This design was run with a modified .lib file in place of the original IHP SG13G2 PDK's. Gate delays, capacitances and power were changed (see the excerpt below), so these are not the results of the original IHP SG13G2. The PDK's .lef, .gds and wire RC files are unchanged.

[src/rtl/neos2test_oci_trace_pkg.sv]
// Shared OCI trace constants, the sealed DCT frame layout and the packer state encoding.
package neos2test_oci_trace_pkg;

    localparam int DCT_CODE_W = 2;
    localparam int DCT_DEPTH  = 15;
    localparam int DCT_BUF_W  = 30;
    localparam int DCT_CNT_W  = 4;

    localparam logic [DCT_CNT_W-1:0] DCT_FULL = DCT_CNT_W'(DCT_DEPTH);

    typedef struct packed {
        logic [DCT_CNT_W-1:0] count;
        logic [DCT_BUF_W-1:0] buffer;
    } dct_frame_t;

    typedef enum logic [1:0] {
        RUN   = 2'd0,
        DRAIN = 2'd1,
        ENDED = 2'd2
    } dct_state_e;

    // Writes code into slot idx of the packing buffer, other slots untouched.
    function automatic logic [DCT_BUF_W-1:0] dct_insert(
        input logic [DCT_BUF_W-1:0]  buf_in,
        input logic [DCT_CNT_W-1:0]  idx,
        input logic [DCT_CODE_W-1:0] code
    );
        logic [DCT_BUF_W-1:0] r;
        r = buf_in;
        for (int i = 0; i < DCT_DEPTH; i++) begin
            if (idx == DCT_CNT_W'(i)) r[DCT_CODE_W*i +: DCT_CODE_W] = code;
        end
        return r;
    endfunction

endpackage

[src/rtl/neos2test_nios2_qsys_0_oci_dct_packer_if.sv]
// DCT code input and sealed-frame valid/ready channel toward the trace FIFO.
interface neos2test_nios2_qsys_0_oci_dct_packer_if;
    import neos2test_oci_trace_pkg::*;

    logic                  dct_valid;
    logic [DCT_CODE_W-1:0] dct_code;
    logic                  frame_valid;
    logic                  frame_ready;
    dct_frame_t            frame_data;

    modport master (
        input  dct_valid, dct_code, frame_ready,
        output frame_valid, frame_data
    );

    modport slave (
        output dct_valid, dct_code, frame_ready,
        input  frame_valid, frame_data
    );
endinterface

[src/rtl/neos2test_nios2_qsys_0_oci_dct_frame_reg.sv]
// One-deep frame holding register; load wins over a same-edge drain, data held while not ready.
module neos2test_nios2_qsys_0_oci_dct_frame_reg
    import neos2test_oci_trace_pkg::*;
(
    input  logic       clk,
    input  logic       reset_n,
    input  logic       load,
    input  dct_frame_t load_data,
    input  logic       ready,
    output logic       valid,
    output dct_frame_t data
);

    always_ff @(posedge clk or negedge reset_n) begin
        if (!reset_n) begin
            valid <= 1'b0;
            data  <= '0;
        end else if (load) begin
            valid <= 1'b1;
            data  <= load_data;
        end else if (ready) begin
            valid <= 1'b0;
        end
    end

endmodule

[src/rtl/neos2test_nios2_qsys_0_oci_dct_packer.sv]
// Packs 2-bit DCT codes into 15-entry frames and hands them to the trace FIFO via valid/ready.
// Optional NEOS2_DCT_DROP_COUNT_EN adds a saturating drop_count output.
module neos2test_nios2_qsys_0_oci_dct_packer
    import neos2test_oci_trace_pkg::*;
(
    input  logic                   clk,
    input  logic                   reset_n,
    neos2test_nios2_qsys_0_oci_dct_packer_if.master bus,
    input  logic                   flush,
    input  logic                   end_req,
    output logic [DCT_BUF_W-1:0]   dct_buffer,
    output logic [DCT_CNT_W-1:0]   dct_count,
    output logic                   test_ending,
    output logic                   test_has_ended,
`ifdef NEOS2_DCT_DROP_COUNT_EN
    output logic [7:0]             drop_count,
`endif
    output logic                   overflow
);

    dct_state_e           state, state_nx;
    logic                 ending_nx, ended_nx;
    logic                 flush_pend, pend_d;
    logic                 take, full, seal_ok, seal_req, seal, drop;
    logic [DCT_CNT_W-1:0] cnt_nx, cnt_d;
    logic [DCT_BUF_W-1:0] buf_nx, buf_d;
    dct_frame_t           frame_nx;

    always_ff @(posedge clk or negedge reset_n) begin
        if (!reset_n) begin
            state          <= RUN;
            test_ending    <= 1'b0;
            test_has_ended <= 1'b0;
        end else begin
            state          <= state_nx;
            test_ending    <= ending_nx;
            test_has_ended <= ended_nx;
        end
    end

    always_comb begin
        state_nx = state;
        case (state)
            RUN:     if (end_req) state_nx = DRAIN;
            DRAIN:   if (dct_count == '0 && !bus.frame_valid) state_nx = ENDED;
            ENDED:   state_nx = ENDED;
            default: state_nx = RUN;
        endcase
    end

    always_comb begin
        ending_nx = (state_nx == DRAIN);
        ended_nx  = (state_nx == ENDED);
    end

    always_comb begin
        take    = bus.dct_valid && (state == RUN);
        full    = (dct_count == DCT_FULL);
        seal_ok = !bus.frame_valid || bus.frame_ready;

        cnt_nx = dct_count;
        buf_nx = dct_buffer;
        if (take && !full) begin
            cnt_nx = dct_count + 4'd1;
            buf_nx = dct_insert(dct_buffer, dct_count, bus.dct_code);
        end

        seal_req = (cnt_nx == DCT_FULL) ||
                   ((cnt_nx != '0) && (flush || flush_pend || state == DRAIN));
        seal     = seal_req && seal_ok;
        drop     = take && full && !seal;
        frame_nx = '{count: cnt_nx, buffer: buf_nx};

        cnt_d  = cnt_nx;
        buf_d  = buf_nx;
        pend_d = flush_pend;
        if (seal) begin
            pend_d = 1'b0;
            // A code arriving while a full buffer is sealed starts the fresh buffer.
            if (take && full) begin
                cnt_d = 4'd1;
                buf_d = {{(DCT_BUF_W-DCT_CODE_W){1'b0}}, bus.dct_code};
            end else begin
                cnt_d = '0;
                buf_d = '0;
            end
        end else if (flush && cnt_nx != '0) begin
            pend_d = 1'b1;
        end
    end

    always_ff @(posedge clk or negedge reset_n) begin
        if (!reset_n) begin
            dct_count  <= '0;
            dct_buffer <= '0;
            flush_pend <= 1'b0;
            overflow   <= 1'b0;
        end else begin
            dct_count  <= cnt_d;
            dct_buffer <= buf_d;
            flush_pend <= pend_d;
            overflow   <= overflow | drop;
        end
    end

`ifdef NEOS2_DCT_DROP_COUNT_EN
    always_ff @(posedge clk or negedge reset_n) begin
        if (!reset_n)                        drop_count <= 8'd0;
        else if (drop && drop_count != 8'hFF) drop_count <= drop_count + 8'd1;
    end
`endif

    neos2test_nios2_qsys_0_oci_dct_frame_reg u_frame_reg (
        .clk       (clk),
        .reset_n   (reset_n),
        .load      (seal),
        .load_data (frame_nx),
        .ready     (bus.frame_ready),
        .valid     (bus.frame_valid),
        .data      (bus.frame_data)
    );

endmodule

[src/flat_wrapper.sv]
// flat-port wrapper written by rule: the top's interface ports become plain ports
module neos2test_nios2_qsys_0_oci_dct_packer_flat import neos2test_oci_trace_pkg::*;
  (clk, reset_n, flush, end_req, dct_buffer, dct_count, test_ending, test_has_ended, overflow, bus_dct_valid, bus_dct_code, bus_frame_ready, bus_frame_valid, bus_frame_data);
  neos2test_nios2_qsys_0_oci_dct_packer_if bus_i ();
  input  logic clk;
  input  logic reset_n;
  input  logic flush;
  input  logic end_req;
  output logic [DCT_BUF_W-1:0] dct_buffer;
  output logic [DCT_CNT_W-1:0] dct_count;
  output logic test_ending;
  output logic test_has_ended;
  output logic overflow;
  input wire logic [$bits(bus_i.dct_valid)-1:0] bus_dct_valid;
  input wire logic [$bits(bus_i.dct_code)-1:0] bus_dct_code;
  input wire logic [$bits(bus_i.frame_ready)-1:0] bus_frame_ready;
  output wire logic [$bits(bus_i.frame_valid)-1:0] bus_frame_valid;
  output wire logic [$bits(bus_i.frame_data)-1:0] bus_frame_data;
  assign bus_i.dct_valid = bus_dct_valid;
  assign bus_i.dct_code = bus_dct_code;
  assign bus_i.frame_ready = bus_frame_ready;
  assign bus_frame_valid = bus_i.frame_valid;
  assign bus_frame_data = bus_i.frame_data;
  neos2test_nios2_qsys_0_oci_dct_packer u_core (.clk(clk), .reset_n(reset_n), .bus(bus_i), .flush(flush), .end_req(end_req), .dct_buffer(dct_buffer), .dct_count(dct_count), .test_ending(test_ending), .test_has_ended(test_has_ended), .overflow(overflow));
endmodule
[config.mk]
export PLATFORM = ihp-sg13g2
export DESIGN_NAME = neos2test_nios2_qsys_0_oci_dct_packer_flat
export DESIGN_NICKNAME = d
export VERILOG_FILES = /design/src/rtl/neos2test_oci_trace_pkg.sv /design/src/rtl/neos2test_nios2_qsys_0_oci_dct_packer_if.sv /design/src/rtl/neos2test_nios2_qsys_0_oci_dct_frame_reg.sv /design/src/rtl/neos2test_nios2_qsys_0_oci_dct_packer.sv /design/src/flat_wrapper.sv
export SDC_FILE = /design/constraint.sdc
export NUM_CORES = 1
export LEC_CHECK = 0
export CAP_MARGIN = 20
export CORE_MARGIN = 20
export CORE_UTILIZATION = 61
export CTS_CLUSTER_SIZE = 6
export DETAILED_ROUTE_END_ITERATION = 6
export DONT_BUFFER_PORTS = 1
export LIB_FILES = /design/modified/sg13g2_stdcell_typ_1p20V_25C.lib
export PLACE_DENSITY = 0.77
export RECOVER_POWER = 50
export REMOVE_ABC_BUFFERS = 1
export SYNTH_ARGS = -nofsm -noshare
export SYNTH_HDL_FRONTEND = slang
export SYNTH_HIERARCHICAL = 1
export SYNTH_SLANG_ARGS = --single-unit
export TNS_END_PERCENT = 30
[constraint.sdc]
create_clock -name clk -period 1.4 [get_ports clk]
set_input_delay 0.28 -clock clk [delete_from_list [all_inputs] [get_ports clk]]
set_output_delay 0.28 -clock clk [all_outputs]
set_load 0.005 [all_outputs]
[ihp-sg13g2_excerpts/config.mk]
# Excerpt of ihp-sg13g2/config.mk
# The design's config.mk overrides what is set with ?=.
export DONT_USE_CELLS += \
sg13g2_lgcp_1 \
sg13g2_sighold \
sg13g2_slgcp_1 \
sg13g2_dfrbp_2
export IO_PLACER_V ?= Metal2
export IO_PLACER_H ?= Metal3
export MIN_ROUTING_LAYER    ?= Metal2
export MAX_ROUTING_LAYER    ?= Metal5
[ihp-sg13g2_excerpts/tech.lef]
# Excerpt of ihp-sg13g2/lef/sg13g2_tech.lef
LAYER Metal1
  TYPE ROUTING ;
  DIRECTION HORIZONTAL ;
  PITCH 0.42 ;
  WIDTH 0.16 ;
END Metal1
LAYER Metal2
  TYPE ROUTING ;
  DIRECTION VERTICAL ;
  PITCH 0.48 ;
  WIDTH 0.20 ;
END Metal2
LAYER Metal3
  TYPE ROUTING ;
  DIRECTION HORIZONTAL ;
  PITCH 0.42 ;
  WIDTH 0.20 ;
END Metal3
LAYER Metal4
  TYPE ROUTING ;
  DIRECTION VERTICAL ;
  PITCH 0.48 ;
  WIDTH 0.20 ;
END Metal4
LAYER Metal5
  TYPE ROUTING ;
  DIRECTION HORIZONTAL ;
  PITCH 0.42 ;
  WIDTH 0.20 ;
END Metal5
# Excerpt of ihp-sg13g2/lef/sg13g2_stdcell.lef
SITE CoreSite
  CLASS CORE ;
  SIZE 0.48 BY 3.78 ;
END CoreSite
[ihp-sg13g2_excerpts/setRC.tcl]
# Excerpt of ihp-sg13g2/setRC.tcl
# Resistance in kohm and capacitance in pF, per um of wire. Final timing uses extracted values instead.
set_layer_rc -layer Metal2 -resistance 2.53519E-03 -capacitance 1.69121E-04
set_layer_rc -layer Metal3 -resistance 1.54329E-03 -capacitance 1.82832E-04
set_layer_rc -layer Metal4 -resistance 6.31424E-04 -capacitance 1.66454E-04
set_layer_rc -layer Metal5 -resistance 6.84051E-04 -capacitance 8.57431E-05
set_wire_rc -signal -resistance 2.07259E-03 -capacitance 1.73072E-04
set_wire_rc -clock -resistance 2.48603E-03 -capacitance 1.44812E-04
[ihp-sg13g2_excerpts/modified/cells.lib]
/* Modified .lib (not the original IHP SG13G2 values) */
/* Excerpt of the modified library that the flow read. It holds, for a selection of cell families,
   the type with the most total area after synthesis of run 1. Some cells of the worst setup path
   after layout of run 1 are included. Delay tables are given for some arcs of that path, cut to the
   rows and columns near its slews and loads. Where several tables fit an arc's edges, the slowest
   sets its delay; tables that set no delay on this path are left out. Further tables are examples,
   with their first few index points only. Everything else is left out. */
/* /design/modified/sg13g2_stdcell_typ_1p20V_25C.lib (modified) */
library (sg13g2_stdcell_typ_1p20V_25C) {
  delay_model : table_lookup;
  capacitive_load_unit (1,pf);
  leakage_power_unit : "1pW";
  time_unit : "1ns";
  voltage_unit : "1V";
  nom_voltage : 1.2;
  power_lut_template (POWER_7x7ds1) {
    variable_1 : input_transition_time;
    variable_2 : total_output_net_capacitance;
  }
  lu_table_template (TIMING_DELAY_7x7ds1) {
    variable_1 : input_net_transition;
    variable_2 : total_output_net_capacitance;
  }
  power_lut_template (passive_POWER_7x1ds1) {
    variable_1 : input_transition_time;
  }
  cell (sg13g2_a21oi_1) {
    area : 9.072;
    cell_leakage_power : 89.2921;
    pin (Y) {
      direction : "output";
      function : "!((A1*A2)+B1)";
    }
    pin (A1) {
      direction : "input";
      capacitance : 0.00355643;
      rise_capacitance : 0.00352339;
      fall_capacitance : 0.00358947;
    }
    pin (A2) {
      direction : "input";
      capacitance : 0.0035984;
      rise_capacitance : 0.00365307;
      fall_capacitance : 0.00354373;
    }
    pin (B1) {
      direction : "input";
      capacitance : 0.00339638;
      rise_capacitance : 0.00347958;
      fall_capacitance : 0.00331319;
    }
  }
  cell (sg13g2_a221oi_1) {
    area : 14.5152;
    pin (Y) {
      direction : "output";
      function : "!((A1*A2)+(B1*B2)+C1)";
      timing () {
        related_pin : "C1";
        timing_sense : negative_unate;
        timing_type : combinational;
        when : "(!A1 * !A2 * B1 * !B2)";
        cell_rise (TIMING_DELAY_7x7ds1) {
          index_1 ("0.0186, 0.0966, 0.174");
          index_2 ("0.001, 0.0234, 0.039");
          values ( \
            "0.0650939, 0.243837, 0.365616", \
            "0.0954797, 0.278393, 0.400704", \
            "0.116942, 0.312704, 0.434892" \
          );
        }
      }
    }
    pin (A1) {
      direction : "input";
      capacitance : 0.00350053;
      rise_capacitance : 0.00347067;
      fall_capacitance : 0.00353038;
    }
    pin (A2) {
      direction : "input";
      capacitance : 0.00354291;
      rise_capacitance : 0.0035999;
      fall_capacitance : 0.00348594;
    }
    pin (B1) {
      direction : "input";
      capacitance : 0.00345095;
      rise_capacitance : 0.00344113;
      fall_capacitance : 0.00346076;
    }
    pin (B2) {
      direction : "input";
      capacitance : 0.0035643;
      rise_capacitance : 0.00364059;
      fall_capacitance : 0.00348801;
    }
    pin (C1) {
      direction : "input";
      capacitance : 0.00336996;
      rise_capacitance : 0.00346138;
      fall_capacitance : 0.00327855;
    }
  }
  cell (sg13g2_and2_1) {
    area : 9.072;
    cell_leakage_power : 119.721;
    pin (X) {
      direction : "output";
      function : "(A*B)";
      timing () {
        related_pin : "B";
        timing_sense : positive_unate;
        timing_type : combinational;
        cell_rise (TIMING_DELAY_7x7ds1) {
          index_1 ("0.0966, 0.174");
          index_2 ("0.001, 0.0234, 0.039");
          values ( \
            "0.0885503, 0.14913, 0.187102", \
            "0.106888, 0.16851, 0.206532" \
          );
        }
      }
      internal_power () {
        related_pin : "B";
        rise_power (POWER_7x7ds1) {
          index_1 ("0.0186, 0.0966");
          index_2 ("0.001, 0.0234, 0.039");
          values ( \
            "0.00707219, 0.00743644, 0.00743857", \
            "0.00684907, 0.00717514, 0.00726232" \
          );
        }
      }
    }
    pin (A) {
      direction : "input";
      capacitance : 0.00259341;
      rise_capacitance : 0.00259526;
      fall_capacitance : 0.00259155;
    }
    pin (B) {
      direction : "input";
      capacitance : 0.00258684;
      rise_capacitance : 0.00264129;
      fall_capacitance : 0.00253239;
    }
  }
  cell (sg13g2_buf_1) {
    area : 7.2576;
    pin (X) {
      direction : "output";
      function : "A";
      timing () {
        related_pin : "A";
        timing_sense : positive_unate;
        timing_type : combinational;
        cell_rise (TIMING_DELAY_7x7ds1) {
          index_1 ("0.0966, 0.174, 0.3294");
          index_2 ("0.001, 0.0234, 0.039, 0.0648");
          values ( \
            "0.0680389, 0.122367, 0.158157, 0.217046", \
            "0.0851062, 0.140039, 0.175761, 0.234749", \
            "0.108985, 0.166217, 0.201873, 0.260594" \
          );
        }
      }
    }
    pin (A) {
      direction : "input";
      capacitance : 0.00221812;
      rise_capacitance : 0.00224688;
      fall_capacitance : 0.00218937;
    }
  }
  cell (sg13g2_buf_16) {
    area : 45.36;
    cell_leakage_power : 692.695;
    pin (X) {
      direction : "output";
      function : "A";
    }
    pin (A) {
      direction : "input";
      capacitance : 0.0167089;
      rise_capacitance : 0.0169891;
      fall_capacitance : 0.0164287;
    }
  }
  cell (sg13g2_dfrbpq_1) {
    area : 48.9888;
    cell_leakage_power : 357.361;
    pin (Q) {
      direction : "output";
      function : "IQ";
      timing () {
        related_pin : "CLK";
        timing_sense : non_unate;
        timing_type : rising_edge;
        cell_fall (TIMING_DELAY_7x7ds1) {
          index_1 ("0.0186, 0.0966, 0.174");
          index_2 ("0.001, 0.0234");
          values ( \
            "0.131142, 0.17775", \
            "0.16311, 0.209825", \
            "0.1846, 0.231291" \
          );
        }
      }
    }
    pin (CLK) {
      direction : "input";
      capacitance : 0.00296356;
      rise_capacitance : 0.0031772;
      fall_capacitance : 0.0027143;
      internal_power () {
        rise_power (passive_POWER_7x1ds1) {
          index_1 ("0.0186, 0.0966");
          values ( \
            "0.0133666, 0.0128992" \
          );
        }
      }
    }
    pin (D) {
      direction : "input";
      capacitance : 0.00151899;
      rise_capacitance : 0.0015082;
      fall_capacitance : 0.0015298;
    }
    pin (RESET_B) {
      direction : "input";
      capacitance : 0.00544273;
      rise_capacitance : 0.00545335;
      fall_capacitance : 0.00543387;
    }
    ff (IQ,IQN) {
      clear : "RESET_B'";
      clocked_on : "CLK";
      next_state : "D";
    }
  }
  cell (sg13g2_inv_1) {
    area : 5.4432;
    cell_leakage_power : 44.7323;
    pin (Y) {
      direction : "output";
      function : "!(A)";
      timing () {
        related_pin : "A";
        timing_sense : negative_unate;
        timing_type : combinational;
        cell_rise (TIMING_DELAY_7x7ds1) {
          index_1 ("0.0186, 0.0966, 0.174");
          index_2 ("0.001, 0.0234, 0.039");
          values ( \
            "0.0160405, 0.0662196, 0.0999469", \
            "0.0310701, 0.0993556, 0.134427", \
            "0.0385783, 0.125603, 0.164765" \
          );
        }
      }
    }
    pin (A) {
      direction : "input";
      capacitance : 0.00318287;
      rise_capacitance : 0.00324031;
      fall_capacitance : 0.00312544;
    }
  }
  cell (sg13g2_mux2_1) {
    area : 18.144;
    cell_leakage_power : 125.633;
    pin (X) {
      direction : "output";
      function : "(!S*A0)+(S*A1)";
      timing () {
        related_pin : "A0";
        timing_sense : positive_unate;
        timing_type : combinational;
        cell_rise (TIMING_DELAY_7x7ds1) {
          index_1 ("0.0186, 0.0966, 0.174");
          index_2 ("0.001, 0.0234, 0.039");
          values ( \
            "0.074652, 0.141382, 0.183326", \
            "0.108209, 0.175254, 0.217289", \
            "0.131045, 0.198933, 0.241104" \
          );
        }
      }
      internal_power () {
        related_pin : "S";
        rise_power (POWER_7x7ds1) {
          index_1 ("0.0186, 0.0966, 0.174");
          index_2 ("0.001, 0.0234");
          values ( \
            "0.0125259, 0.0130512", \
            "0.0123999, 0.0128985", \
            "0.0123568, 0.0127577" \
          );
        }
      }
    }
    pin (A0) {
      direction : "input";
      capacitance : 0.00300299;
      rise_capacitance : 0.00304885;
      fall_capacitance : 0.00295713;
    }
    pin (A1) {
      direction : "input";
      capacitance : 0.00311538;
      rise_capacitance : 0.00316105;
      fall_capacitance : 0.00306971;
    }
    pin (S) {
      direction : "input";
      capacitance : 0.00545433;
      rise_capacitance : 0.00550432;
      fall_capacitance : 0.00540435;
    }
  }
  cell (sg13g2_nand3_1) {
    area : 9.072;
    cell_leakage_power : 72.3634;
    pin (Y) {
      direction : "output";
      function : "!(A*B*C)";
      timing () {
        related_pin : "A";
        timing_sense : negative_unate;
        timing_type : combinational;
        cell_rise (TIMING_DELAY_7x7ds1) {
          index_1 ("0.0186, 0.0966");
          index_2 ("0.001, 0.0234, 0.039");
          values ( \
            "0.0189578, 0.0661465, 0.0981432", \
            "0.0364777, 0.0979523, 0.130978" \
          );
        }
      }
    }
    pin (A) {
      direction : "input";
      capacitance : 0.00273578;
      rise_capacitance : 0.00276995;
      fall_capacitance : 0.00270161;
    }
    pin (B) {
      direction : "input";
      capacitance : 0.00285902;
      rise_capacitance : 0.00295916;
      fall_capacitance : 0.00275887;
    }
    pin (C) {
      direction : "input";
      capacitance : 0.00283021;
      rise_capacitance : 0.00294524;
      fall_capacitance : 0.00271519;
    }
  }
  cell (sg13g2_nor2_1) {
    area : 7.2576;
    cell_leakage_power : 44.7787;
    pin (Y) {
      direction : "output";
      function : "!(A+B)";
    }
    pin (A) {
      direction : "input";
      capacitance : 0.00279743;
      rise_capacitance : 0.00277121;
      fall_capacitance : 0.00282365;
    }
    pin (B) {
      direction : "input";
      capacitance : 0.00268554;
      rise_capacitance : 0.00275335;
      fall_capacitance : 0.00261771;
    }
  }
  cell (sg13g2_nor4_2) {
    area : 21.7728;
    pin (Y) {
      direction : "output";
      function : "!(A+B+C+D)";
      timing () {
        related_pin : "B";
        timing_sense : negative_unate;
        timing_type : combinational;
        cell_rise (TIMING_DELAY_7x7ds1) {
          index_1 ("0.0186, 0.0966");
          index_2 ("0.001, 0.0468, 0.078");
          values ( \
            "0.106402, 0.381209, 0.565723", \
            "0.131772, 0.407908, 0.592791" \
          );
        }
      }
    }
    pin (A) {
      direction : "input";
      capacitance : 0.00529817;
      rise_capacitance : 0.00523696;
      fall_capacitance : 0.00535937;
    }
    pin (B) {
      direction : "input";
      capacitance : 0.00525979;
      rise_capacitance : 0.00524383;
      fall_capacitance : 0.00527574;
    }
    pin (C) {
      direction : "input";
      capacitance : 0.0052183;
      rise_capacitance : 0.00524414;
      fall_capacitance : 0.00519245;
    }
    pin (D) {
      direction : "input";
      capacitance : 0.00509125;
      rise_capacitance : 0.00526119;
      fall_capacitance : 0.00492132;
    }
  }
  cell (sg13g2_o21ai_1) {
    area : 9.072;
    cell_leakage_power : 94.98;
    pin (Y) {
      direction : "output";
      function : "!((A1+A2)*B1)";
      timing () {
        related_pin : "A1";
        timing_sense : negative_unate;
        timing_type : combinational;
        cell_rise (TIMING_DELAY_7x7ds1) {
          index_1 ("0.0186, 0.0966");
          index_2 ("0.001, 0.0234");
          values ( \
            "0.0741941, 0.248226", \
            "0.105837, 0.284196" \
          );
        }
      }
    }
    pin (A1) {
      direction : "input";
      capacitance : 0.00286582;
      rise_capacitance : 0.00294455;
      fall_capacitance : 0.00278708;
    }
    pin (A2) {
      direction : "input";
      capacitance : 0.00283951;
      rise_capacitance : 0.00299841;
      fall_capacitance : 0.00268061;
    }
    pin (B1) {
      direction : "input";
      capacitance : 0.00272819;
      rise_capacitance : 0.00280468;
      fall_capacitance : 0.00265169;
    }
  }
  cell (sg13g2_or2_1) {
    area : 9.072;
    cell_leakage_power : 70.0859;
    pin (X) {
      direction : "output";
      function : "(A+B)";
      timing () {
        related_pin : "B";
        timing_sense : positive_unate;
        timing_type : combinational;
        cell_rise (TIMING_DELAY_7x7ds1) {
          index_1 ("0.0966, 0.174");
          index_2 ("0.039, 0.0648");
          values ( \
            "0.141234, 0.192872", \
            "0.157153, 0.208552" \
          );
        }
      }
    }
    pin (A) {
      direction : "input";
      capacitance : 0.00261688;
      rise_capacitance : 0.00260686;
      fall_capacitance : 0.00262688;
    }
    pin (B) {
      direction : "input";
      capacitance : 0.00243495;
      rise_capacitance : 0.0024899;
      fall_capacitance : 0.00237999;
    }
  }
}
The following results are with the modified .lib, not the original.
; Word-level counts from Yosys, hierarchy flattened
; Index checks and enable logic that the tools add are counted.
[totals]
ff_bits = 75
latchBits = 0
ramBits = 0
romBits = 0
output_inout_bits = 72
elab_cells = 80
n_memories = 0
[classes]
add_sub_neg = 1
n_mul = 0
n_div = 0
magnitude_cmp = 0
eq_ne = 20
shifts = 0
mux = 28
bitwise_logic = 1
n_reduce_logical = 20
[ops]
columns = op, count
row1 = $mux 30, 2
row2 = $eq 4x4->1 const B, 9
row3 = $mux 2, 18
row4 = $eq 4x3->1 const B, 4
row5 = $eq 4x2->1 const B, 2
row6 = $logic_and 1x1->1, 8
row7 = $mux 4, 2
row8 = $pmux 2 s3, 1
row9 = $mux 1, 5
row10 = $add 4x1->4 const B, 1
row11 = $eq 2x1->1 const B, 2
row12 = $eq 2x2->1 const B, 2
row13 = $eq 4x1->1 const B, 1
row14 = $logic_not 4->1, 1
row15 = $logic_or 1x1->1, 4
row16 = $reduce_bool 2->1, 2
row17 = $reduce_bool 4->1, 1
row18 = $logic_not 1->1, 3
row19 = $logic_not 2->1, 1
row20 = $or 1x1->1, 1

; Logic depth before layout (Yosys ltp)
; Gate-level depths: netlist of run 1.
[depth]
depth_word = 11
mapped_depth = 10

; Hierarchy
; The synthesis of run 1 kept the hierarchy.
[modules_own_cells]
columns = mod, instances, cells_per_inst, area_per_inst_um2, seq_area_each_um2
row1 = neos2test_nios2_qsys_0_oci_dct_packer, 1, 172, 3512.7, 1861.6
row2 = neos2test_nios2_qsys_0_oci_dct_frame_reg, 1, 75, 2540.2, 1714.6

; Least setup slack after synthesis of run 1
; Ideal clock, no wire load.
[synth_timing]
path_type = input-to-reg
startpoint = input port bus_dct_valid
endpoint = register u_core/u_frame_reg/data[1] (netlist name)
t_arrival_ns = 0.973
t_required_ns = 1.297
slack_ns = 0.323
cell_stages = 9
path_cell_list = nand2b_2 > nor2_1 > a221oi_1 > or2_1 > buf_8 > inv_8 > buf_16 > buf_16 > mux2_1
[synth_via]
elab_chain_cells = 7
word_cells_on_any_way = 9
[synth_rtl]
columns = item, line
row1 = start: declaration, flat_wrapper.sv:14  ; input wire logic [$bits(bus_i.dct_valid)-1:0] bus_dct_valid;
row2 = $logic_and 1x1->1 *, neos2test_nios2_qsys_0_oci_dct_packer.sv:57  ; take = bus.dct_valid && (state == RUN);
row3 = $logic_and 1x1->1 *, neos2test_nios2_qsys_0_oci_dct_packer.sv:63  ; if (take && !full) begin
row4 = $mux 4 *, neos2test_nios2_qsys_0_oci_dct_packer.sv:63
row5 = $reduce_bool 4->1, neos2test_nios2_qsys_0_oci_dct_packer.sv:69  ; ((cnt_nx != '0) && (flush || flush_pend || state == DRAIN));
row6 = $logic_and 1x1->1, neos2test_nios2_qsys_0_oci_dct_packer.sv:69
row7 = $logic_or 1x1->1 *, neos2test_nios2_qsys_0_oci_dct_packer.sv:68  ; seal_req = (cnt_nx == DCT_FULL) ||
row8 = $logic_and 1x1->1 *, neos2test_nios2_qsys_0_oci_dct_packer.sv:70  ; seal = seal_req && seal_ok;
row9 = net u_core.seal, neos2test_nios2_qsys_0_oci_dct_packer.sv:24  ; logic take, full, seal_ok, seal_req, seal, drop;
row10 = end signal: assignment, neos2test_nios2_qsys_0_oci_dct_frame_reg.sv:20  ; data <= load_data;
row11 = end: declaration, neos2test_nios2_qsys_0_oci_dct_frame_reg.sv:11  ; output dct_frame_t data
; The timed path passes the listed nets; every way through them passes the cells marked *.
; A chain may end at the register's enable or synchronous reset.

; Worst setup path in the final report of run 1
[layout_timing]
startpoint = register u_core.dct_count[3]
endpoint = register u_core.dct_buffer[15]
[layout_via]
elab_chain_cells = 9
word_cells_on_any_way = 14
[layout_rtl]
columns = item, line
row1 = start: declaration, neos2test_nios2_qsys_0_oci_dct_packer.sv:12  ; output logic [DCT_CNT_W-1:0] dct_count,
row2 = start signal: assignment, neos2test_nios2_qsys_0_oci_dct_packer.sv:99  ; dct_count <= cnt_d;
row3 = "parallel branches: the longest is 8 deep, another holds $add 4x1->4", --
row4 = $mux 30 *, neos2test_nios2_qsys_0_oci_dct_packer.sv:77  ; if (seal) begin
row5 = net u_core.buf_d[15], neos2test_nios2_qsys_0_oci_dct_packer.sv:26  ; logic [DCT_BUF_W-1:0] buf_nx, buf_d;
row6 = end signal: assignment, neos2test_nios2_qsys_0_oci_dct_packer.sv:100  ; dct_buffer <= buf_d;
row7 = end: declaration, neos2test_nios2_qsys_0_oci_dct_packer.sv:11  ; output logic [DCT_BUF_W-1:0] dct_buffer,
; Mark *: on every way through the listed nets, which the timed path passes.

; Cells and area after synthesis of run 1, for the excerpt's cell types
[synth_cell_usage]
columns = cell_type, count, total_area_um2
row1 = dfrbpq_1, 73, 3576.2
row2 = mux2_1, 63, 1143.1
row3 = and2_1, 34, 308.4
row4 = buf_16, 4, 181.4
row5 = nand3_1, 8, 72.6
row6 = nor2_1, 8, 58.1
row7 = nor4_2, 2, 43.5
row8 = a21oi_1, 4, 36.3
row9 = buf_1, 4, 29.0
row10 = inv_1, 5, 27.2
row11 = o21ai_1, 3, 27.2
row12 = a221oi_1, 1, 14.5
row13 = or2_1, 1, 9.1
row14 = types not in the excerpt (13), 37, 526.2
row15 = total, 247, 6052.8

; Worst setup path after layout of run 1, arc by arc
; Extracted parasitics: loads include the wires, and delays are computed at the effective capacitance, not at the whole load.
[layout_launch]
path_type = reg-to-reg
launch_clk_at_ns = 0.2621
[layout_path_arcs]
columns = cell_type, arc, edges, wire_delay_in_ns, input_transition_ns, fanout, load_pF, cell_delay_ns, t_out_ns
row1 = dfrbpq_1, CLK -> Q, rise -> fall, 0.0000, 0.0259, 2, 0.0108, 0.1544, 0.4165
row2 = nor4_2, B -> Y, fall -> rise, 0.0001, 0.0354, 4, 0.0226, 0.2413, 0.6579
row3 = a21oi_1, B1 -> Y, rise -> fall, 0.0004, 0.2407, 1, 0.0048, 0.0872, 0.7454
row4 = a221oi_1, C1 -> Y, fall -> rise, 0.0000, 0.0772, 1, 0.0047, 0.1180, 0.8634
row5 = or2_1, B -> X, rise -> rise, 0.0000, 0.1372, 5, 0.0390, 0.1494, 1.0129
row6 = buf_1, A -> X, rise -> rise, 0.0002, 0.1176, 7, 0.0426, 0.1706, 1.1837
row7 = buf_1, A -> X, rise -> rise, 0.0012, 0.1466, 7, 0.0287, 0.1457, 1.3305
row8 = and2_1, B -> X, rise -> rise, 0.0002, 0.1010, 1, 0.0042, 0.0983, 1.4291
[layout_path_end]
t_arrival_ns = 1.4291
t_required_ns = 1.5643
slack_ns = 0.1352

The following results are with the modified .lib, not the original.
==> run_results.csv, run 1 <==
group,metric,value,unit
sta,rsz0062_at_grt,"no",
yosys,synth.avg_cell_area,24.5,µm²
route,first_iter_violations,80,
clock_tree,cts_hold_buf,0,
place,post-dp-hpwl,7130,µm
power_and_ir_drop,peakVddDrop,11.5,mV
yosys,synthTopCellsByArea,"dfrbpq_1, mux2_1, and2_1",
global_routing,overflow,0,
yosys,netlist.area_leader.share,59.1,%
route,vias,1780,
sta,slew_headroom,89.0,%
clock_tree,clk_latency,0.26,ns
power_and_ir_drop,powerDensity,1120,mW/mm²
cells_and_area,final_common_cell,"dfrbpq_1",
yosys,yosysTopAreaCell,"dfrbpq_1",
route,drc,0,
sta,finClkSkew,0.00230,ns
setup_path,cp_cell_sequence,"nor4_2 > a21oi_1 > a221oi_1 > or2_1 > buf_1 > buf_1 > and2_1",
cells_and_area,final_nets,277,
sta,max_freq,0.791,GHz
sta,drv_fanout,1,
power_and_ir_drop,leakage,0.119,µW
setup_path,slowest_delay,0.24,ns
cells_and_area,drive_above_1_share,12.4,%
place,pre_cts_ws,0.134,ns
clock_tree,cts_root_buffer,"buf_4",
power_and_ir_drop,clkPwrFrac,22.4,%
clock_tree,htreeDepth,4,
setup_path,criticalPathCategory,"flip-flop to flip-flop",
yosys,synth_area,0.00605,mm²
power_and_ir_drop,intPower,5700,µW
power_and_ir_drop,seq_power_share,56.9,%
setup_path,crit_family,"simple AND/OR/NAND/NOR gates",
yosys,synth_warnings,5,
clock_tree,cts.sinks,73,
sta,final-setup-viol-count,0,
setup_path,path_max_fanout,7,
yosys,syn_inst,247,
sta,worst_slack,0.135,ns
setup_path,start_kind,"flip-flop",
setup_path,arrival,1.43,ns
setup_path,critPathMostFrequentCell,"buf_1",
sta,hold_viol_final,0,
route,drt_wl_total,9860,µm
die,rows,25,
global_routing,antenna_found_initial,0,
die,die_w,140,µm
place,io_buffers,0,
route,viasPerCell,6.50,
sta,slew_violations,0,
setup_path,cp-end-kind,"flip-flop",
route,avgRoutedWirePerCell,36.0,µm
die,start_util,64.5,%
global_routing,grt_use_total,7.26,%
setup_path,worstPathRequired,1.56,ns
die,die-area,0.0195,mm²
clock_tree,cts_tree,"done",
min_path,hp-class,"input pin to asynchronous set/reset pin",
setup_path,cp_slowest_cell,"nor4_2",
sta,tightestPinTransition,0.276,ns
yosys,ys_types,26,
cells_and_area,diodes,0,
run_status,status,"finished, violations left",
die,taps,0,
cells_and_area,fin_cells,274,
global_routing,grt_pass1_vias,1991,
cells_and_area,layout_common_cells,"dfrbpq_1, mux2_1, and2_1",
yosys,synth_seq_cells,73,
setup_path,crit_buf_inv,2,
job,cap_violations,0,
clock_tree,clkSlewWorstSetupHoldPaths,0.03,ns
route,first_pass_iters,3,
global_routing,grt_max_degree,74,
run_status,violations,"fanout limit",
yosys,synth_seq_area_share,59.1,%
clock_tree,cts_setup_buffers,0,
cells_and_area,area_delta_synth_final,3.15,%
sta,fin_crit_sh,90.3,%
global_routing,grt_pass1_wl,15100,µm
clock_tree,cts_buffers,17,
clock_tree,post_cts_resized,0,
place,placedCellCount,250,
clock_tree,clk_path_buf_depth,2,
sta,setup_tns,0,ns
route,drtAntennaViolNets,0,
place,routabilityCongestion,0.502,
sta,fin_crit,1.26,ns
die,io_pins,80,
power_and_ir_drop,switching_power,1280,µW
die,design.core.area,0.00939,mm²
power_and_ir_drop,p_sw_share,18.4,%
power_and_ir_drop,combPwrFrac,20.7,%
die,die_h,140,µm
==> final cells by class <==
class | count | area [µm²]
clock buffer | 17 | 392
clock inverter | 7 | 38.1
fill | 437 | 3150
inverter | 6 | 45.4
multi-input combinational | 153 | 2060
sequential | 73 | 3580
timing repair buffer | 18 | 136
==> through the flow <==
stage | total power, µW | hold slack [ns] | util, % | instance area, µm²
floorplan | 5060 | 0.234 | - | 5680
global placement | 5450 | 0.247 | 61.9 | 5810
detailed placement | 5460 | 0.246 | 61.9 | 5810
CTS | 7030 | 0.124 | 66.5 | 6240
global route | 7210 | 0.127 | 66.5 | 6240
finish | 6980 | 0.105 | 66.5 | 6240
==> per-layer routing <==
| layer | wire, µm | up-vias | GRT usage, % |
|---|---|---|---|
| Metal1 | - | 951 | - |
| Metal2 | 5340 | 825 | 17.8 |
| Metal3 | 4510 | 4 | 11.9 |
| Metal4 | 11 | 0 | 0 |
| Metal5 | 0 | - | 0 |
==> flip-flops by register name (all words and copies together), names as in the netlist <==
register	flops
u_core/u_frame_reg/data	34
u_core/dct_buffer	30
u_core/dct_count	4
u_core/flush_pend	1
u_core/overflow	1
u_core/state	1
u_core/test_ending	1
u_core/u_frame_reg/valid	1
==> logic make-up after synthesis <==
family / share of synthesized area (%)
DFF: 59.1
AOI/OAI and AO/OA: 1.71
buffers and inverters: 6.95
and+or+nand+nor: 11.4
muxes: 20.9
==> power by group through the flow <==
stage	logic (µW)	clock network, µW	registers, µW
final	1450	1560	3980
after global routing	1550	1660	4000
after detailed placement	1450	0	4020
after global placement	1440	0	4010
after floorplan	1080	0	3980
after CTS	1460	1590	3990
==> final timing paths <==
kind	startpoint	endpoint	slack, ns	depth (start not counted)
max	u_core/dct_count[3]	u_core/dct_buffer[15]	0.14	7
min	reset_n	u_core/u_frame_reg/data[6]	0.11	0
max reg2reg	u_core/dct_count[3]	u_core/dct_buffer[15]	0.14	7
min reg2reg	u_core/flush_pend	u_core/flush_pend	0.25	2
max in group asynchronous	reset_n	u_core/u_frame_reg/data[13]	1.25	0
min in group clk	flush	u_core/flush_pend	0.14	2
==> cell usage after synthesis <==
library cell and number:
nor3_1 1, mux2_1 63, a221oi_1 1, o21ai_1 3, inv_8 1, inv_1 5, a21o_1 2, nor2b_2 3
nor2_1 8, buf_16 4, buf_1 4, nand3_1 8, nand4_1 1, nor4_2 2, nor4_1 1, dfrbpq_1 73
nand2b_1 3, buf_8 7, nor2_2 1, nand2_1 8, a21oi_1 4, mux2_2 6, nand2b_2 1, nor2b_1 2
or2_1 1, and2_1 34
Power figures use the tool's default switching activity.
==> run 2, diff against run 1 <==
--- a/config.mk
+++ b/config.mk
@@ -6,8 +6,10 @@
 export NUM_CORES = 1
 export LEC_CHECK = 0
 export CAP_MARGIN = 20
+export CELL_PAD_IN_SITES_DETAIL_PLACEMENT = 1
+export CELL_PAD_IN_SITES_GLOBAL_PLACEMENT = 1
 export CORE_MARGIN = 20
-export CORE_UTILIZATION = 61
+export CORE_UTILIZATION = 51
 export CTS_CLUSTER_SIZE = 6
 export DETAILED_ROUTE_END_ITERATION = 6
 export DONT_BUFFER_PORTS = 1
==> constraint.sdc (replaced) <==
create_clock -name clk -period 1.4 [get_ports clk]
set_input_delay 0.07 -clock clk [delete_from_list [all_inputs] [get_ports clk]]
set_output_delay 0.07 -clock clk [all_outputs]
set_load 0.005 [all_outputs]
The following results are with the modified .lib, not the original.
==> run 2 against run 1 <==
  * Highest routed layer unchanged
  * Total power is 1.1% higher
  * Clock power hardly changed
  * The flow still finishes with violations (fanout limit)
  * Sequential share of layout area is 1.0 points lower
  * Routed wire length is 10% higher
==> run_results.csv, run 2 (synthesized netlist as in run 1, its figures left out) <==
group,metric,value,unit
die,die_w,149,µm
global_routing,grt_use_total,6.96,%
cells_and_area,final_nets,285,
setup_path,reg2reg_to,"u_core/u_frame_reg/data[0]",
clock_tree,clk_latency,0.27,ns
route,avgRoutedWirePerCell,38.6,µm
route,vias,1899,
cells_and_area,layout_common_cells,"dfrbpq_1, mux2_1, and2_1",
global_routing,grt_pass1_vias,2087,
clock_tree,clkSlewWorstSetupHoldPaths,0.03,ns
sta,max_freq,0.791,GHz
run_status,violations,"fanout limit",
global_routing,antenna_found_initial,0,
sta,rsz0062_at_grt,"no",
route,drtAntennaViolNets,0,
die,design.core.area,0.0115,mm²
global_routing,grt_pass1_wl,16100,µm
sta,drv_fanout,2,
power_and_ir_drop,p_total,7060,µW
setup_path,criticalPathCategory,"flip-flop to flip-flop",
min_path,min_path_cells,2,
cells_and_area,area_delta_synth_final,4.98,%
die,die_h,149,µm
power_and_ir_drop,leakage,0.167,µW
route,drc,0,
clock_tree,cts_buffers,17,
route,viasPerCell,6.73,
setup_path,cp-end-kind,"flip-flop",
sta,tightestPinTransition,0.859,ns
cells_and_area,largest_reg_flops,34,
sta,finClkSkew,0.00243,ns
clock_tree,cts_root_buffer,"buf_4",
setup_path,r2r_cells,7,
sta,fin_crit_sh,90.3,%
cells_and_area,fin_cells,282,
min_path,min_from,"bus_dct_code[0]",
sta,setup_tns,0,ns
sta,hold_ws,0.000638,ns
cells_and_area,diodes,0,
setup_path,worstPathRequired,1.56,ns
global_routing,grt_max_degree,74,
route,first_pass_iters,6,
die,die-area,0.0222,mm²
min_path,worstHoldEndpoint,"u_core/dct_buffer[2]",
clock_tree,cts_tree,"done",
clock_tree,htreeDepth,4,
die,taps,0,
place,placedCellCount,251,
route,first_iter_violations,77,
cells_and_area,fill_cells,662,
die,start_util,52.7,%
clock_tree,clk_path_buf_depth,2,
global_routing,overflow,0,
die,rows,28,
sta,slew_headroom,65.7,%
setup_path,start_kind,"flip-flop",
setup_path,arrival,1.43,ns
cells_and_area,final_common_cell,"dfrbpq_1",
place,io_buffers,0,
die,io_pins,80,
clock_tree,cts_setup_buffers,0,
job,cap_violations,0,
cells_and_area,largest_registers,"u_core/u_frame_reg/data (34), u_core/dct_buffer (30), u_core/dct_count (4)",
setup_path,rr_startpoint,"u_core/state[1]",
sta,final-setup-viol-count,0,
place,post-dp-hpwl,7850,µm
cells_and_area,drive_above_1_share,11.7,%
setup_path,path_max_fanout,8,
sta,fin_crit,1.26,ns
power_and_ir_drop,powerDensity,1110,mW/mm²
run_status,status,"finished, violations left",
min_path,hp-class,"input pin to flip-flop",
clock_tree,cts.sinks,73,
route,drt_wl_total,10900,µm
sta,slew_violations,0,
power_and_ir_drop,peakVddDrop,13.7,mV
sta,hold_viol_final,0,
setup_path,reg2reg_setup_slack,0.14,ns
cells_and_area,largest-register,"u_core/u_frame_reg/data",
place,routabilityCongestion,0.502,
## run 2: cell count changes in the layout (fill, tap and decap cells not counted)
cell	previous run	this run
buf_1	15	18
buf_2	3	2
dlygate4sd3_1	0	6
## run 2: timing repair
action	CTS	global route
gates resized for setup	0	0
setup endpoints to repair	0	0
hold endpoints to repair	79	76
hold buffers	5	2
## run 2: final cells by class
cell class	count	area [µm²]	area share [%]
Clock buffer	17	392	6.17
Clock inverter	7	38.1	0.600
Inverter	6	45.4	0.714
Multi-Input combinational cell	153	2060	32.4
Sequential cell	73	3580	56.3
Timing Repair Buffer	26	247	3.88
## run 2: layer usage
metal | routed length [µm] | global-route usage, % | vias to the layer above
Metal1 | - | - | 974
Metal2 | 5730 | 16.7 | 917
Metal3 | 5120 | 11.7 | 8
Metal4 | 37 | 0 | 0
Metal5 | 0 | 0 | -
## run 2: through the flow
stage / instance area [µm²] / utilization, % / setup slack, ns
final: 6350 / 55.3 / 0.135
after global routing: 6350 / 55.3 / 0.0562
after CTS: 6330 / 55.1 / 0.128
after detailed placement: 5820 / 50.7 / 0.136
after global placement: 5820 / 50.7 / 0.194
after floorplan: 5680 / - / 0.147
## run 2: critical path, stage by stage (launching register included)
cell and delay (ns):
dfrbpq_1 0.19, nand2b_2 0.12, nor2_1 0.15, a221oi_1 0.12, or2_1 0.18, inv_8 0.04, buf_1 0.16, mux2_2 0.21
## run 2: how the worst max path moves through the flow
| stage | startpoint | cells after the start | end |
|---|---|---|---|
| after global routing | u_core/state[1] | 7 | u_core/u_frame_reg/data[0] |
| after detailed placement | u_core/state[1] | 7 | u_core/u_frame_reg/data[0] |
| after global placement | u_core/state[1] | 7 | u_core/u_frame_reg/data[0] |
| after CTS | u_core/state[1] | 7 | u_core/u_frame_reg/data[0] |
| final | u_core/state[1] | 7 | u_core/u_frame_reg/data[0] |
| after floorplan | u_core/dct_count[2] | 6 | u_core/u_frame_reg/data[32] |
## run 2: power breakdown
group	internal (µW)	switching [µW]
combinational	855	628
clock	1010	579
sequential	3840	148
total	5700	1360
==> run 3, diff against run 2 <==
--- a/config.mk
+++ b/config.mk
@@ -5,7 +5,7 @@
 export SDC_FILE = /design/constraint.sdc
 export NUM_CORES = 1
 export LEC_CHECK = 0
-export CAP_MARGIN = 20
+export CAP_MARGIN = 10
 export CELL_PAD_IN_SITES_DETAIL_PLACEMENT = 1
 export CELL_PAD_IN_SITES_GLOBAL_PLACEMENT = 1
 export CORE_MARGIN = 20
@@ -16,7 +16,7 @@
 export LIB_FILES = /design/modified/sg13g2_stdcell_typ_1p20V_25C.lib
 export PLACE_DENSITY = 0.77
 export RECOVER_POWER = 50
-export REMOVE_ABC_BUFFERS = 1
+export SLEW_MARGIN = 5
 export SYNTH_ARGS = -nofsm -noshare
 export SYNTH_HDL_FRONTEND = slang
 export SYNTH_HIERARCHICAL = 1
The following results are with the modified .lib, not the original.
==> run 3 against run 2 <==
  * The run still ends with fanout limit unresolved
  * Flip-flop and latch count stayed put
  * Clock power hardly changed
  * Worst hold slack better by 0.0035 ns
  * Fmax is 0.91% lower
  * Global-route usage is 0.32 points higher
  * Clock skew is 0.0011 ns higher
  * First-iteration DRC count is 2.6% higher
  * Sequential power hardly changed
  * Core utilization is 0.52 points higher
  * Critical endpoint is now u_core/u_frame_reg/data[32]
  * Largest power group unchanged
==> run_results.csv, run 3 (synthesized netlist as in run 1, its figures left out) <==
group,metric,value,unit
sta,slew_violations,0,
setup_path,r2r_cells,7,
route,drc,0,
clock_tree,cts_root_buffer,"buf_4",
route,avgRoutedWirePerCell,40.1,µm
die,taps,0,
yosys,syn_nets,255,
sta,setup_tns,0,ns
die,die_w,149,µm
cells_and_area,final_common_cell,"dfrbpq_1",
setup_path,reg2reg_to,"u_core/u_frame_reg/data[32]",
die,start_util,52.7,%
sta,finClkSkew,0.00350,ns
cells_and_area,area_delta_synth_final,5.97,%
setup_path,rr_startpoint,"u_core/state[1]",
sta,hold_ws,0.00418,ns
setup_path,cp-startpoint,"u_core/state[1]",
sta,hold_viol_final,0,
clock_tree,cts_setup_buffers,0,
die,design.core.area,0.0115,mm²
route,first_pass_iters,4,
place,post-dp-hpwl,7920,µm
global_routing,antenna_found_initial,0,
route,first_iter_violations,79,
clock_tree,cts.sinks,73,
global_routing,grt_use_total,7.28,%
route,vias,1902,
global_routing,grt_max_degree,74,
global_routing,grt_pass1_wl,16900,µm
sta,final-setup-viol-count,0,
cells_and_area,drive_above_1_share,11.9,%
cells_and_area,largest_reg_flops,34,
global_routing,overflow,0,
clock_tree,cts_buffers,17,
min_path,hp-class,"input pin to flip-flop",
setup_path,cp-end-kind,"flip-flop",
die,die_h,149,µm
power_and_ir_drop,powerDensity,1100,mW/mm²
setup_path,criticalPathCategory,"flip-flop to flip-flop",
setup_path,endpoint,"u_core/u_frame_reg/data[32]",
cells_and_area,fill_cells,657,
sta,slew_headroom,66.5,%
power_and_ir_drop,peakVddDrop,6.79,mV
cells_and_area,largest_registers,"u_core/u_frame_reg/data (34), u_core/dct_buffer (30), u_core/dct_count (4)",
route,drtAntennaViolNets,0,
setup_path,worstPathRequired,1.56,ns
run_status,status,"finished, violations left",
route,drt_wl_total,11400,µm
cells_and_area,largest-register,"u_core/u_frame_reg/data",
cells_and_area,final_nets,288,
sta,rsz0062_at_grt,"no",
die,io_pins,80,
run_status,violations,"fanout limit",
clock_tree,htreeDepth,4,
sta,fin_crit,1.28,ns
clock_tree,clkSlewWorstSetupHoldPaths,0.03,ns
job,cap_violations,0,
die,die-area,0.0222,mm²
place,io_buffers,0,
sta,fin_crit_sh,91.2,%
die,rows,28,
setup_path,reg2reg_setup_slack,0.12,ns
power_and_ir_drop,p_total,7070,µW
setup_path,start_kind,"flip-flop",
sta,tightestPinTransition,0.839,ns
setup_path,path_max_fanout,8,
cells_and_area,layout_common_cells,"dfrbpq_1, mux2_1, and2_1",
sta,max_freq,0.783,GHz
global_routing,grt_pass1_vias,2094,
power_and_ir_drop,leakage,0.165,µW
cells_and_area,diodes,0,
clock_tree,clk_latency,0.26,ns
place,routabilityCongestion,0.505,
clock_tree,clk_path_buf_depth,2,
clock_tree,cts_tree,"done",
setup_path,arrival,1.44,ns
sta,drv_fanout,2,
route,viasPerCell,6.67,
run 3: worst max-delay path: stages (launching register included):
cell	delay [ns]
dfrbpq_1	0.19
nand2b_2	0.12
nor2_1	0.15
a221oi_1	0.12
or2_1	0.16
inv_8	0.04
buf_1	0.18
mux2_2	0.21
run 3: routing by layer:
metal / vias up / global-route usage [%] / wire (µm)
Metal1: 972 / - / -
Metal2: 907 / 17.9 / 6070
Metal4: 0 / 0 / 135
Metal3: 23 / 11.9 / 5240
Metal5: - / 0 / 0
run 3: where the power goes:
| part | internal, µW | switching (µW) |
|---|---|---|
| clock | 1000 | 589 |
| combinational | 858 | 636 |
| sequential | 3840 | 138 |
| total | 5700 | 1360 |
run 3: timing repair:
action | 4_1_cts | 5_1_grt
gates resized for setup | 0 | 1
hold endpoints to repair | 78 | 77
endpoints found under the setup margin | 0 | 1
hold buffers | 6 | 5
run 3: per-stage QoR:
| step | utilization [%] | std cells | area (µm²) | setup WS, ns |
|---|---|---|---|---|
| floorplan | - | 247 | 6050 | 0.348 |
| global placement | 50.6 | 250 | 5810 | 0.184 |
| detailed placement | 50.6 | 250 | 5810 | 0.105 |
| CTS | 55.2 | 280 | 6340 | 0.0940 |
| global route | 55.9 | 285 | 6410 | 0.00946 |
| finish | 55.9 | 285 | 6410 | 0.124 |
run 3: layout make-up:
| cell class | count | area [µm²] | share of cell area, % |
|---|---|---|---|
| sequential | 73 | 3580 | 55.8 |
| multi-input combinational | 153 | 2060 | 32.1 |
| clock buffer | 17 | 392 | 6.11 |
| timing repair buffer | 29 | 307 | 4.78 |
| inverter | 6 | 45.4 | 0.707 |
| clock inverter | 7 | 38.1 | 0.594 |
run 3: worst min path at each step:
stage	cells past startpoint	slack, ns	start	endpoint
after floorplan	0	0.15	reset_n	u_core/dct_buffer[0]
after global placement	0	0.19	reset_n	u_core/dct_buffer[0]
after detailed placement	0	0.19	reset_n	u_core/flush_pend
after CTS	0	-0.08	reset_n	u_core/u_frame_reg/data[30]
after global routing	2	0.0003	bus_dct_code[1]	u_core/dct_buffer[11]
final	2	0.004	bus_dct_code[1]	u_core/dct_buffer[17]
